==> src/rtl/reaction_round_ctrl.sv <==
// Multi-round reaction game sequencer: random target second, LED response window, hit/miss scoring.
// Optional macro REACTION_TIME_EN enables capture of the LED-on to press latency in react_cycles.
module reaction_round_ctrl #(
  parameter int unsigned ROUNDS      = 5,
  parameter int unsigned RESP_CYCLES = 12_500_000
) (
  input  logic        clk,
  input  logic        reset,
  input  logic        tick,
  input  logic        btn_pressed,
  input  logic [15:0] rnd,
  output logic        led_ext,
  output logic        busy,
  output logic [3:0]  round_idx,
  output logic [3:0]  score,
  output logic        hit,
  output logic        miss,
  output logic        done,
  output logic [23:0] react_cycles
);

  localparam logic [23:0] RESP_LAST  = 24'(RESP_CYCLES - 1);
  localparam logic [3:0]  ROUND_LAST = 4'(ROUNDS - 1);

  typedef enum logic [2:0] {
    S_IDLE,
    S_ARM,
    S_COUNT,
    S_RESPOND,
    S_RESULT,
    S_DONE
  } state_t;

  state_t      state_q;
  logic [3:0]  prev_target_q;
  logic [3:0]  target_q;
  logic [3:0]  sec_cnt_q;
  logic [23:0] resp_cnt_q;
  logic        won_q;
  logic        led_q;
  logic        busy_q;
  logic [3:0]  round_q;
  logic [3:0]  score_q;
  logic        hit_q;
  logic        miss_q;
  logic        done_q;

  logic [3:0]  t_raw;
  logic [3:0]  t_base;
  logic [3:0]  target_d;
  logic        unused_rnd_hi;

  assign unused_rnd_hi = ^rnd[15:4];

  // Map 0..15 onto 1..10, then bump away from the previous round's target.
  always_comb begin
    t_raw    = rnd[3:0];
    t_base   = (t_raw <= 4'd8) ? t_raw + 4'd1 : 4'd10;
    target_d = t_base;
    if (t_base == prev_target_q) begin
      target_d = (t_base == 4'd10) ? 4'd1 : t_base + 4'd1;
    end
  end

`ifdef REACTION_TIME_EN
  logic [23:0] react_q;
  assign react_cycles = react_q;
`else
  assign react_cycles = '0;
`endif

  always_ff @(posedge clk) begin
    if (reset) begin
      state_q       <= S_IDLE;
      prev_target_q <= '0;
      target_q      <= '0;
      sec_cnt_q     <= '0;
      resp_cnt_q    <= '0;
      won_q         <= 1'b0;
      led_q         <= 1'b0;
      busy_q        <= 1'b0;
      round_q       <= '0;
      score_q       <= '0;
      hit_q         <= 1'b0;
      miss_q        <= 1'b0;
      done_q        <= 1'b0;
`ifdef REACTION_TIME_EN
      react_q       <= '0;
`endif
    end else begin
      hit_q  <= 1'b0;
      miss_q <= 1'b0;
      done_q <= 1'b0;
      case (state_q)
        S_IDLE: begin
          led_q  <= 1'b0;
          busy_q <= 1'b0;
          if (btn_pressed) begin
            score_q <= '0;
            round_q <= '0;
            busy_q  <= 1'b1;
            state_q <= S_ARM;
          end
        end
        S_ARM: begin
          target_q      <= target_d;
          prev_target_q <= target_d;
          sec_cnt_q     <= '0;
          state_q       <= S_COUNT;
        end
        S_COUNT: begin
          // An early press beats a coincident target tick.
          if (btn_pressed) begin
            won_q   <= 1'b0;
            state_q <= S_RESULT;
          end else if (tick) begin
            sec_cnt_q <= sec_cnt_q + 4'd1;
            if (sec_cnt_q + 4'd1 == target_q) begin
              led_q      <= 1'b1;
              resp_cnt_q <= '0;
              state_q    <= S_RESPOND;
            end
          end
        end
        S_RESPOND: begin
          resp_cnt_q <= resp_cnt_q + 24'd1;
          if (btn_pressed) begin
            won_q   <= 1'b1;
            score_q <= score_q + 4'd1;
            led_q   <= 1'b0;
            state_q <= S_RESULT;
`ifdef REACTION_TIME_EN
            react_q <= resp_cnt_q;
`endif
          end else if (resp_cnt_q == RESP_LAST) begin
            won_q   <= 1'b0;
            led_q   <= 1'b0;
            state_q <= S_RESULT;
          end
        end
        S_RESULT: begin
          hit_q  <= won_q;
          miss_q <= ~won_q;
          if (round_q == ROUND_LAST) begin
            done_q  <= 1'b1;
            state_q <= S_DONE;
          end else begin
            round_q <= round_q + 4'd1;
            state_q <= S_ARM;
          end
        end
        S_DONE: begin
          busy_q  <= 1'b0;
          state_q <= S_IDLE;
        end
        default: state_q <= S_IDLE;
      endcase
    end
  end

  assign led_ext   = led_q;
  assign busy      = busy_q;
  assign round_idx = round_q;
  assign score     = score_q;
  assign hit       = hit_q;
  assign miss      = miss_q;
  assign done      = done_q;

endmodule

==> config.mk <==
export PLATFORM = ihp-sg13g2
export DESIGN_NAME = reaction_round_ctrl
export DESIGN_NICKNAME = d
export VERILOG_FILES = /design/src/rtl/reaction_round_ctrl.sv
export SDC_FILE = /design/constraint.sdc
export NUM_CORES = 1
export LEC_CHECK = 0
export ABC_AREA = 1
export ABC_CLOCK_PERIOD_IN_PS = 2250
export BUFFER_PORTS_ARGS = -buffer_cell sg13g2_buf_2
export CORE_ASPECT_RATIO = 0.5
export CORE_MARGIN = 17
export CORE_UTILIZATION = 36
export CTS_CLUSTER_DIAMETER = 40
export DETAILED_ROUTE_END_ITERATION = 10
export PLACE_DENSITY = 0.62
export SYNTH_ARGS = -nofsm -noshare
export SYNTH_HDL_FRONTEND = slang
export SYNTH_SLANG_ARGS = --single-unit
==> constraint.sdc <==
create_clock -name clk -period 2.25 [get_ports clk]
set_clock_uncertainty 0.1 [all_clocks]
set_input_delay 0.1125 -clock clk [delete_from_list [all_inputs] [get_ports clk]]
set_output_delay 0.1125 -clock clk [all_outputs]
set_load 0.05 [all_outputs]
==> results.cfg, run 1 <==
[route]
drt-initial-drc-count = 78
post_drt_wl_per_cell_um = 18.44
dr.pass1.iters = 4
routed-via-count = 2409
drt_wl_total_um = 8610
antenna_left = 0
detail_route.drc_violations = 0
viasPerCell = 5.158

[power_and_ir_drop]
power.share.combinational_pct = 24.3
power.leakage_nw = 479.6
int_pwr_mw = 1.836
switching_share_pct = 28.27
power.density_cell_area_nw_per_um2 = 430.1
clock_power_share_pct = 20.8
vdd.ir_drop.worst_mv = 7.497
power.sequential.fraction_pct = 55.0
net-switching-power_mw = 0.7239

[yosys]
synth_top_cells_by_area = sg13g2_dfrbpq_1, sg13g2_nand2_1, sg13g2_inv_1, sg13g2_nor3_1, sg13g2_a21oi_1
synthesis.area_per_instance_sq_um = 13.58
synth.cell_area_sq_um = 5175
post_synth_top_area_share_pct = 46.39
postSynthRegisterBits = 49
netlist.top_cell.by_area = sg13g2_dfrbpq_1
synth_seq_area_share_pct = 46.39
netlist-cell-type-count = 29
yosys_warnings = 1
post_synth_inst_count = 381

[cells_and_area]
post-route-util_pct = 44.39
design_area_sq_um = 5953
mostFrequentLayoutCells = sg13g2_inv_1, sg13g2_nand2_1, sg13g2_dfrbpq_1, sg13g2_tiehi, sg13g2_nor2_1
layout-drive-gt1-share_pct = 10.28
syn_to_final_growth_pct = 15.04
antenna_cells = 0
most_frequent_standard_cell_in_the_layout_excluding_fill_and_tap_cells = sg13g2_inv_1
finalNetCount = 482

[floorplan]
fp-row-count = 21
die_w_um = 203.6
core_region_area_sq_um = 13410
boundaryPins = 57
tap-cell-count = 0
initial_utilization_pct = 38.58
die_ar_sq_um = 24180
die_height_um = 118.8

[clock_network]
clkTransAtPathRegs_ps = 30
cts_resized = 0
cts_made_buffers = 9
numClockSinks = 49
cts.repair_timing.setup_buffer_count = 0
holdBufCountCts = 0
cts.htree.levels = 3
cts_tree = built
cts_buffer_depth = 2
clock_latency_ps = 180
clockRootBuffer = sg13g2_buf_8

[sta]
final.min_clock_period_ps = 1706
drv_fanout = 0
achievable-frequency_mhz = 586.1
setup_viol = 0
slew_headroom_pct = 85.56
grt_setup_unrepaired = false
fin_crit_sh_pct = 75.83
timing_max_transition_violations_final = 0
timing.setup.tns_ps = 0
worst-slew-pin-transition_ps = 362.2
final_critical_path_setup_slack_ps = 543.9
report.final.hold_viol_count = 0

[worst_hold_path]
hold_class = input port to flip-flop

[placed_design]
hpwlAfterDp_um = 6716
port_buffers = 20
detailedPlace.worstSlack_ps = 553.5
dpl-instance-area_sq_um = 5703
routabilityCongestion = 0.4809

[global_routing]
first_global_vias = 2516
grt_antenna_before_repair = 0
grt_overflow_total = 0
grt_start_max_net_pins = 9
first_pass_grt_wire_length_um = 14360
grt_use_total_pct = 5.156

[worst_setup_path]
timing_worst_setup_path_type = flip-flop to flip-flop
critPathRequiredTime_ps = 2190
end_kind = flip-flop
crit_path_start = sec_cnt_q[0]
rrSetupSlack_ps = 540
rr_worst_depth = 13
worst-path-max-fanout = 8
setup.worst_path.start_class = flip-flop
crit_path_end = resp_cnt_q[10]
reg2reg_to = resp_cnt_q[10]
worst_r2r_startpoint = sec_cnt_q[0]
worst-endpoint-arrival_ps = 1650

[outcome]
run_status = finished, final reports clean

[flow_run]
drv.max_cap_violation_count = 0
## worst min-delay path by stage
stage          cells past startpoint             end  start  slack, ps
2_1_floorplan                      1            miss  won_q        150
3_3_place_gp                       1            miss  won_q        170
3_5_place_dp                       1            miss  won_q        180
4_1_cts                            4  resp_cnt_q[22]  reset         50
5_1_grt                            4  resp_cnt_q[22]  reset         60
6_report                           4  resp_cnt_q[22]  reset         50
## critical path, stage by stage, from the launching register on
cell	delay, ps
sg13g2_dfrbpq_1	260
sg13g2_nand3_1	150
sg13g2_nand2_1	70
sg13g2_nand2_1	90
sg13g2_nand2_1	50
sg13g2_nand2_1	50
sg13g2_nand2_1	60
sg13g2_nand2_2	90
sg13g2_nand2_2	120
sg13g2_inv_4	70
sg13g2_a21oi_2	100
sg13g2_inv_4	50
sg13g2_buf_1	150
sg13g2_nor3_1	150
## flip-flops by register name, summed over array words and instances, names as in the netlist
register and count:
resp_cnt_q 24, miss 1, score 4, led_ext 1
done 1, state_q 3, hit 1, target_q 4
busy 1, round_idx 4, sec_cnt_q 4, won_q 1
## per-stage QoR
stage	total power [mW]	cells	hold slack [ps]
floorplan	1.910	452	147.9
global placement	2.034	451	168.5
detailed placement	2.037	451	177.7
CTS	2.579	467	53.25
global route	2.714	467	64.29
finish	2.560	467	54.45
## routing by layer
| layer | wire (um) | global-route usage (%) | part of all wire, % |
|---|---|---|---|
| Metal2 | 4465 | 12.31 | 52 |
| Metal3 | 4056 | 8.759 | 47 |
| Metal4 | 88 | 0 | 1.0 |
| Metal5 | 0 | 0 | 0 |
## power groups by stage
stage | combinational, mW | clock [mW] | sequential (mW)
after detailed placement | 0.618 | 0 | 1.42
after global placement | 0.616 | 0 | 1.42
after floorplan | 0.483 | 0 | 1.43
after global routing | 0.711 | 0.585 | 1.42
final | 0.622 | 0.531 | 1.41
after CTS | 0.621 | 0.550 | 1.41
## cells by family (layout without fill, tap and decap cells)
group	Yosys count	in the layout	synth area share [%]
AOI/OAI and AO/OA	57	57	10.73
and+or+nand+nor	173	173	28.75
other	2	73	0.2805
buffers and inverters	91	106	11.33
xor gates and xnor gates	9	9	2.525
DFF	49	49	46.39
## Yosys cell counts
| library cell | number |
|---|---|
| sg13g2_inv_1 | 58 |
| sg13g2_nand2_1 | 52 |
| sg13g2_dfrbpq_1 | 49 |
| sg13g2_nor2_1 | 34 |
| sg13g2_nor3_1 | 30 |
| sg13g2_a21oi_1 | 28 |
| sg13g2_buf_1 | 27 |
| sg13g2_nand3_1 | 19 |
| sg13g2_o21ai_1 | 19 |
| sg13g2_nand2b_1 | 7 |
| sg13g2_xnor2_1 | 7 |
| sg13g2_nor4_1 | 6 |
| sg13g2_nor2_2 | 5 |
| sg13g2_nor3_2 | 5 |
| sg13g2_a22oi_1 | 4 |
| sg13g2_inv_4 | 4 |
| sg13g2_nand4_1 | 4 |
| sg13g2_nor2b_1 | 4 |
| sg13g2_a221oi_1 | 3 |
| sg13g2_and2_1 | 3 |
| sg13g2_a21oi_2 | 2 |
| sg13g2_and3_1 | 2 |
| sg13g2_nand2_2 | 2 |
| sg13g2_xor2_1 | 2 |
| sg13g2_a21o_1 | 1 |
| sg13g2_buf_8 | 1 |
| sg13g2_inv_2 | 1 |
| sg13g2_tiehi | 1 |
| sg13g2_tielo | 1 |
## final cells by class
cell class / count / area, sq um
Fill cell: 851 / 7459
Sequential cell: 49 / 2400
Multi-Input combinational cell: 239 / 2174
Tie cell: 73 / 529.8
Inverter: 63 / 366.5
Timing Repair Buffer: 27 / 232.2
Clock buffer: 9 / 212.3
Clock inverter: 7 / 38.10
Note: power is estimated with default switching activity, not from simulation.
==> run 2, diff against run 1 <==
--- a/config.mk
+++ b/config.mk
@@ -6,14 +6,14 @@
 export NUM_CORES = 1
 export LEC_CHECK = 0
 export ABC_AREA = 1
-export ABC_CLOCK_PERIOD_IN_PS = 2250
+export ABC_CLOCK_PERIOD_IN_PS = 1380
 export BUFFER_PORTS_ARGS = -buffer_cell sg13g2_buf_2
 export CORE_ASPECT_RATIO = 0.5
 export CORE_MARGIN = 17
 export CORE_UTILIZATION = 36
 export CTS_CLUSTER_DIAMETER = 40
 export DETAILED_ROUTE_END_ITERATION = 10
-export PLACE_DENSITY = 0.62
+export PLACE_DENSITY = 0.64
 export SYNTH_ARGS = -nofsm -noshare
 export SYNTH_HDL_FRONTEND = slang
 export SYNTH_SLANG_ARGS = --single-unit
==> constraint.sdc (replaced) <==
create_clock -name clk -period 1.38 [get_ports clk]
set_clock_uncertainty 0.1 [all_clocks]
set_input_delay 0.069 -clock clk [delete_from_list [all_inputs] [get_ports clk]]
set_output_delay 0.069 -clock clk [all_outputs]
set_load 0.05 [all_outputs]
==> run 2 against run 1 <==
The run now ends with setup timing unresolved. Register-to-register slack got worse by 640 ps. Maximum frequency increased by 16%. Global-route usage increased by 0.14 points. Setup slack got worse by 640 ps. Critical path type unchanged. Critical endpoint is now resp_cnt_q[20]. Largest cell class unchanged. Largest power group unchanged.
==> results.cfg, run 2 (synthesis results as in run 1) <==
[cells_and_area]
largest_register = resp_cnt_q
antenna_cells = 0
largest_register_ff_count = 24
final_instance_count_excl_fillers = 544
syn_to_final_growth_pct = 30.72
layout-drive-gt1-share_pct = 17.65
finalNetCount = 559
num-fill-cells = 814
mostFrequentLayoutCells = sg13g2_buf_1, sg13g2_inv_1, sg13g2_tiehi
most_frequent_standard_cell_in_the_layout_excluding_fill_and_tap_cells = sg13g2_buf_1

[floorplan]
core_region_area_sq_um = 13410
tap-cell-count = 0
die_w_um = 203.6
fp-row-count = 21
initial_utilization_pct = 38.58
die_height_um = 118.8
die_ar_sq_um = 24180
boundaryPins = 57

[power_and_ir_drop]
vdd.ir_drop.worst_mv = 10.57
power.density_cell_area_nw_per_um2 = 676.0
power.leakage_nw = 436.6

[route]
routed-via-count = 2700
antenna_left = 0
drt-initial-drc-count = 97
detail_route.drc_violations = 0
viasPerCell = 4.963
dr.pass1.iters = 4
post_drt_wl_per_cell_um = 17.45
drt_wl_total_um = 9493

[worst_setup_path]
worst-endpoint-arrival_ps = 1400
setup.worst_path.start_class = flip-flop
worst-path-max-fanout = 7
timing_worst_setup_path_type = flip-flop to flip-flop
end_kind = flip-flop
critPathRequiredTime_ps = 1300
rr_worst_depth = 13

[clock_network]
cts_buffer_depth = 2
clockRootBuffer = sg13g2_buf_8
clock_latency_ps = 180
cts_tree = built
clkTransAtPathRegs_ps = 30
numClockSinks = 49
cts.htree.levels = 3
cts_made_buffers = 9

[sta]
fin_crit_sh_pct = 106.8
timing.setup.tns_ps = -1354
final_critical_path_setup_slack_ps = -93.46
worst-slew-pin-transition_ps = 212.4
grt_setup_unrepaired = true
fin_worst_hold_slack_ps = 85.22
setup_viol = 26
slew_headroom_pct = 91.53
final.min_clock_period_ps = 1473
timing_max_transition_violations_final = 0
report.final.hold_viol_count = 0
achievable-frequency_mhz = 678.7
drv_fanout = 0

[placed_design]
detailedPlace.worstSlack_ps = -122.6
routabilityCongestion = 0.4809
placedCellCount = 513
hpwlAfterDp_um = 7218
port_buffers = 20

[outcome]
failing_checks = setup timing
run_status = finished with violations

[worst_hold_path]
hold_class = input port to flip-flop
worst_hold_path.num_cells = 4

[global_routing]
grt_start_max_net_pins = 9
first_global_vias = 2751
grt_antenna_before_repair = 0
grt_use_total_pct = 5.299
grt_overflow_total = 0
first_pass_grt_wire_length_um = 15290

[flow_run]
drv.max_cap_violation_count = 0
run 2: path summary, 6_finish.rpt:
| kind | slack [ps] | startpoint | to |
|---|---|---|---|
| worst max-delay path | -90 | sec_cnt_q[0] | resp_cnt_q[20] |
| worst min-delay path | 90 | rnd[1] | target_q[1] |
| worst max register to register | -90 | sec_cnt_q[0] | resp_cnt_q[20] |
| worst min register to register | 170 | won_q | miss |
run 2: final cells by class:
cell class	count	area [sq um]	share of cell area, %
sequential	49	2406	35.57
tie	73	529.8	7.833
clock inverter	7	38.10	0.5633
timing repair buffer	104	885.4	13.09
clock buffer	9	212.3	3.138
multi-input combinational	239	2321	34.31
inverter	63	372.0	5.499
run 2: critical path, stage by stage (launching register included):
cell             delay [ps]
sg13g2_dfrbpq_2         220
sg13g2_nand3_1          140
sg13g2_nand2_2           70
sg13g2_nand2_2           50
sg13g2_nand2_1           40
sg13g2_nand2_1           60
sg13g2_nand2_2           40
sg13g2_nand2_2           70
sg13g2_nand2_2           90
sg13g2_inv_4             50
sg13g2_a21oi_2          110
sg13g2_inv_4             90
sg13g2_buf_8             90
sg13g2_a221oi_1         100
run 2: through the flow:
stage | total power [mW] | util (%) | area, sq um
global placement | 3.486 | 46.08 | 6180
finish | 4.573 | 50.43 | 6764
floorplan | 3.119 | - | 5694
detailed placement | 3.503 | 46.08 | 6180
global route | 4.836 | 50.43 | 6764
CTS | 4.467 | 48.86 | 6554
run 2: report_power, final:
part           internal [mW]  switching [mW]  total, mW
Combinational          0.561           0.849       1.41
Clock                  0.495           0.374      0.870
Sequential              2.18           0.108       2.29
run 2: timing repair:
item	CTS	global route
setup buffers	3	13
hold endpoints to repair	4	0
endpoints found under the setup margin	28	34
hold buffers	1	0
pin swaps	5	12
resized for setup	17	29
cloned	0	0
run 2: per-layer routing:
metal   global-route usage, %  up-vias  wire, um
Metal5                      0        -         0
Metal4                      0        0       125
Metal3                  8.165       31      3877
Metal2                  13.77     1161      5490
Metal1                      -     1508         -
==> run 3, diff against run 2 <==
--- a/config.mk
+++ b/config.mk
@@ -17,3 +17,4 @@
 export SYNTH_ARGS = -nofsm -noshare
 export SYNTH_HDL_FRONTEND = slang
 export SYNTH_SLANG_ARGS = --single-unit
+export TNS_END_PERCENT = 1
==> run 3 against run 2 <==
Sequential power barely moved. Clock power decreased by 1%. Maximum frequency decreased by 0.50%. The run still ends with setup timing unresolved. Non-clock buffer count is 7 lower. Sequential share of layout area increased by 0.90 points. Core utilization down 1.2 points. Power down 3.4%. Final area decreased by 2.4%. Via count is 0.81% lower. Largest power group unchanged. Register-to-register slack about the same.
==> results.cfg, run 3 (synthesis results as in run 1) <==
[power_and_ir_drop]
power.share.combinational_pct = 28.9
finalPower_mw = 4.416
power.density_cell_area_nw_per_um2 = 668.8
power.leakage_nw = 446.0
int_pwr_mw = 3.155
clock_power_share_pct = 19.5
power.sequential.fraction_pct = 51.6
net-switching-power_mw = 1.261
switching_share_pct = 28.56
vdd.ir_drop.worst_mv = 14.37

[cells_and_area]
multiInputGateArea_sq_um = 2272
post-route-util_pct = 49.23
antenna_cells = 0
layout-drive-gt1-share_pct = 14.90
most_frequent_standard_cell_in_the_layout_excluding_fill_and_tap_cells = sg13g2_buf_1
syn_to_final_growth_pct = 27.59
num-fill-cells = 818
largest_register = resp_cnt_q
finalNetCount = 552
sequential_cell_area_sq_um = 2408
largest_register_ff_count = 24
mostFrequentLayoutCells = sg13g2_buf_1, sg13g2_inv_1, sg13g2_tiehi

[clock_network]
clockRootBuffer = sg13g2_buf_8
numClockSinks = 49
cts_buffer_depth = 2
cts_made_buffers = 9
cts_tree = built
clkTransAtPathRegs_ps = 30
cts.htree.levels = 3
clock_latency_ps = 180

[route]
detail_route.drc_violations = 0
metal2Wirelength_um = 4916
dr.pass1.iters = 4
viasPerCell = 4.987
detail_route_metal4_wl_um = 82
routed-via-count = 2678
drt_wl_total_um = 9226
post_drt_wl_per_cell_um = 17.18
wl_metal3_um = 4226
antenna_left = 0
highest-signal-layer = Metal4
drt-initial-drc-count = 93

[floorplan]
die_height_um = 118.8
boundaryPins = 57
fp-row-count = 21
initial_utilization_pct = 38.58
die_w_um = 203.6
tap-cell-count = 0
core_region_area_sq_um = 13410
die_ar_sq_um = 24180

[outcome]
failing_checks = setup timing
run_status = finished with violations

[worst_setup_path]
crit_slowest_cell = sg13g2_dfrbpq_2
rrSetupSlack_ps = -100
critPathRequiredTime_ps = 1330
wp_depth = 12
setup.worst_path.start_class = flip-flop
timing.critical_path.max_delay_family = simple AND/OR/NAND/NOR gates
end_kind = flip-flop
rr_worst_depth = 12
timing_worst_setup_path_type = flip-flop to flip-flop
worst-endpoint-arrival_ps = 1430
worst-path-max-fanout = 7
cp_slowest_stage_delay_ps = 220
path_buf_inv = 1
crit_chain = nand3_1 -> nand3_1 -> nand2_1 -> nor2_2 -> nand2_2 -> nand2_2 -> nand2_2 -> inv_4 -> nand3_1 -> nor3_2 -> nor2_1 -> nor3_1

[sta]
final_critical_path_setup_slack_ps = -100.9
achievable-frequency_mhz = 675.3
final.min_clock_period_ps = 1481
timing.setup.tns_ps = -1317
timing_max_transition_violations_final = 0
grt_setup_unrepaired = true
report.final.hold_viol_count = 0
drv_fanout = 0
worst-slew-pin-transition_ps = 190.1
setup_viol = 24
slew_headroom_pct = 92.42
fin_crit_sh_pct = 107.3

[placed_design]
routabilityCongestion = 0.4900
port_buffers = 20
hpwlAfterDp_um = 7386

[flow_run]
drv.max_cap_violation_count = 0

[worst_hold_path]
hold_class = input port to flip-flop
worst_hold_path.num_cells = 4

[global_routing]
grt_overflow_total = 0
grt_start_max_net_pins = 9
first_pass_grt_wire_length_um = 15350
first_global_vias = 2801
grt_antenna_before_repair = 0
grt_use_total_pct = 5.327
==> run 3: metal layers <==
layer   vias to the layer above  track usage [%]
Metal1                     1493                -
Metal2                     1160            12.93
Metal3                       25            8.886
Metal4                        0                0
Metal5                        -                0
==> run 3: layout make-up <==
class / count / share of cell area, %
Clock inverter: 7 / 0.5771
Sequential cell: 49 / 36.47
Clock buffer: 9 / 3.215
Multi-Input combinational cell: 239 / 34.41
Timing Repair Buffer: 97 / 11.68
Inverter: 63 / 5.633
Tie cell: 73 / 8.024
==> run 3: worst min-delay path: cells and delay by family <==
kind / cells / cell delay [ps]
buffers and inverters: 1 / 70
AO/OA/AOI/OAI: 3 / 190
==> run 3: final timing paths <==
kind | startpoint | to
max | sec_cnt_q[0] | resp_cnt_q[15]
min | rnd[1] | target_q[1]
max reg2reg | sec_cnt_q[0] | resp_cnt_q[15]
min reg2reg | won_q | miss
==> run 3: metrics by stage <==
step                area (sq um)  std cells  hold slack [ps]  setup slack (ps)
detailed placement          6191        515            171.7            -119.7
global placement            6191        515            164.3            -100.1
CTS                         6516        532            76.65            -104.0
floorplan                   5694        452            144.1            -6.460
global route                6603        537            95.92            -273.5
finish                      6603        537            87.46            -100.9
==> run 3: repair_timing <==
action | CTS | global route
setup buffers | 1 | 5
resized for setup | 13 | 13
hold buffers | 0 | 0
pin swaps | 9 | 6
setup endpoints to repair | 25 | 34
==> run 3: power groups by stage <==
stage	Combinational, mW	Sequential [mW]	Clock [mW]
after global routing	1.44	2.30	0.942
after CTS	1.26	2.28	0.886
after global placement	1.21	2.29	0
after floorplan	0.788	2.33	0
final	1.28	2.28	0.861
after detailed placement	1.22	2.29	0
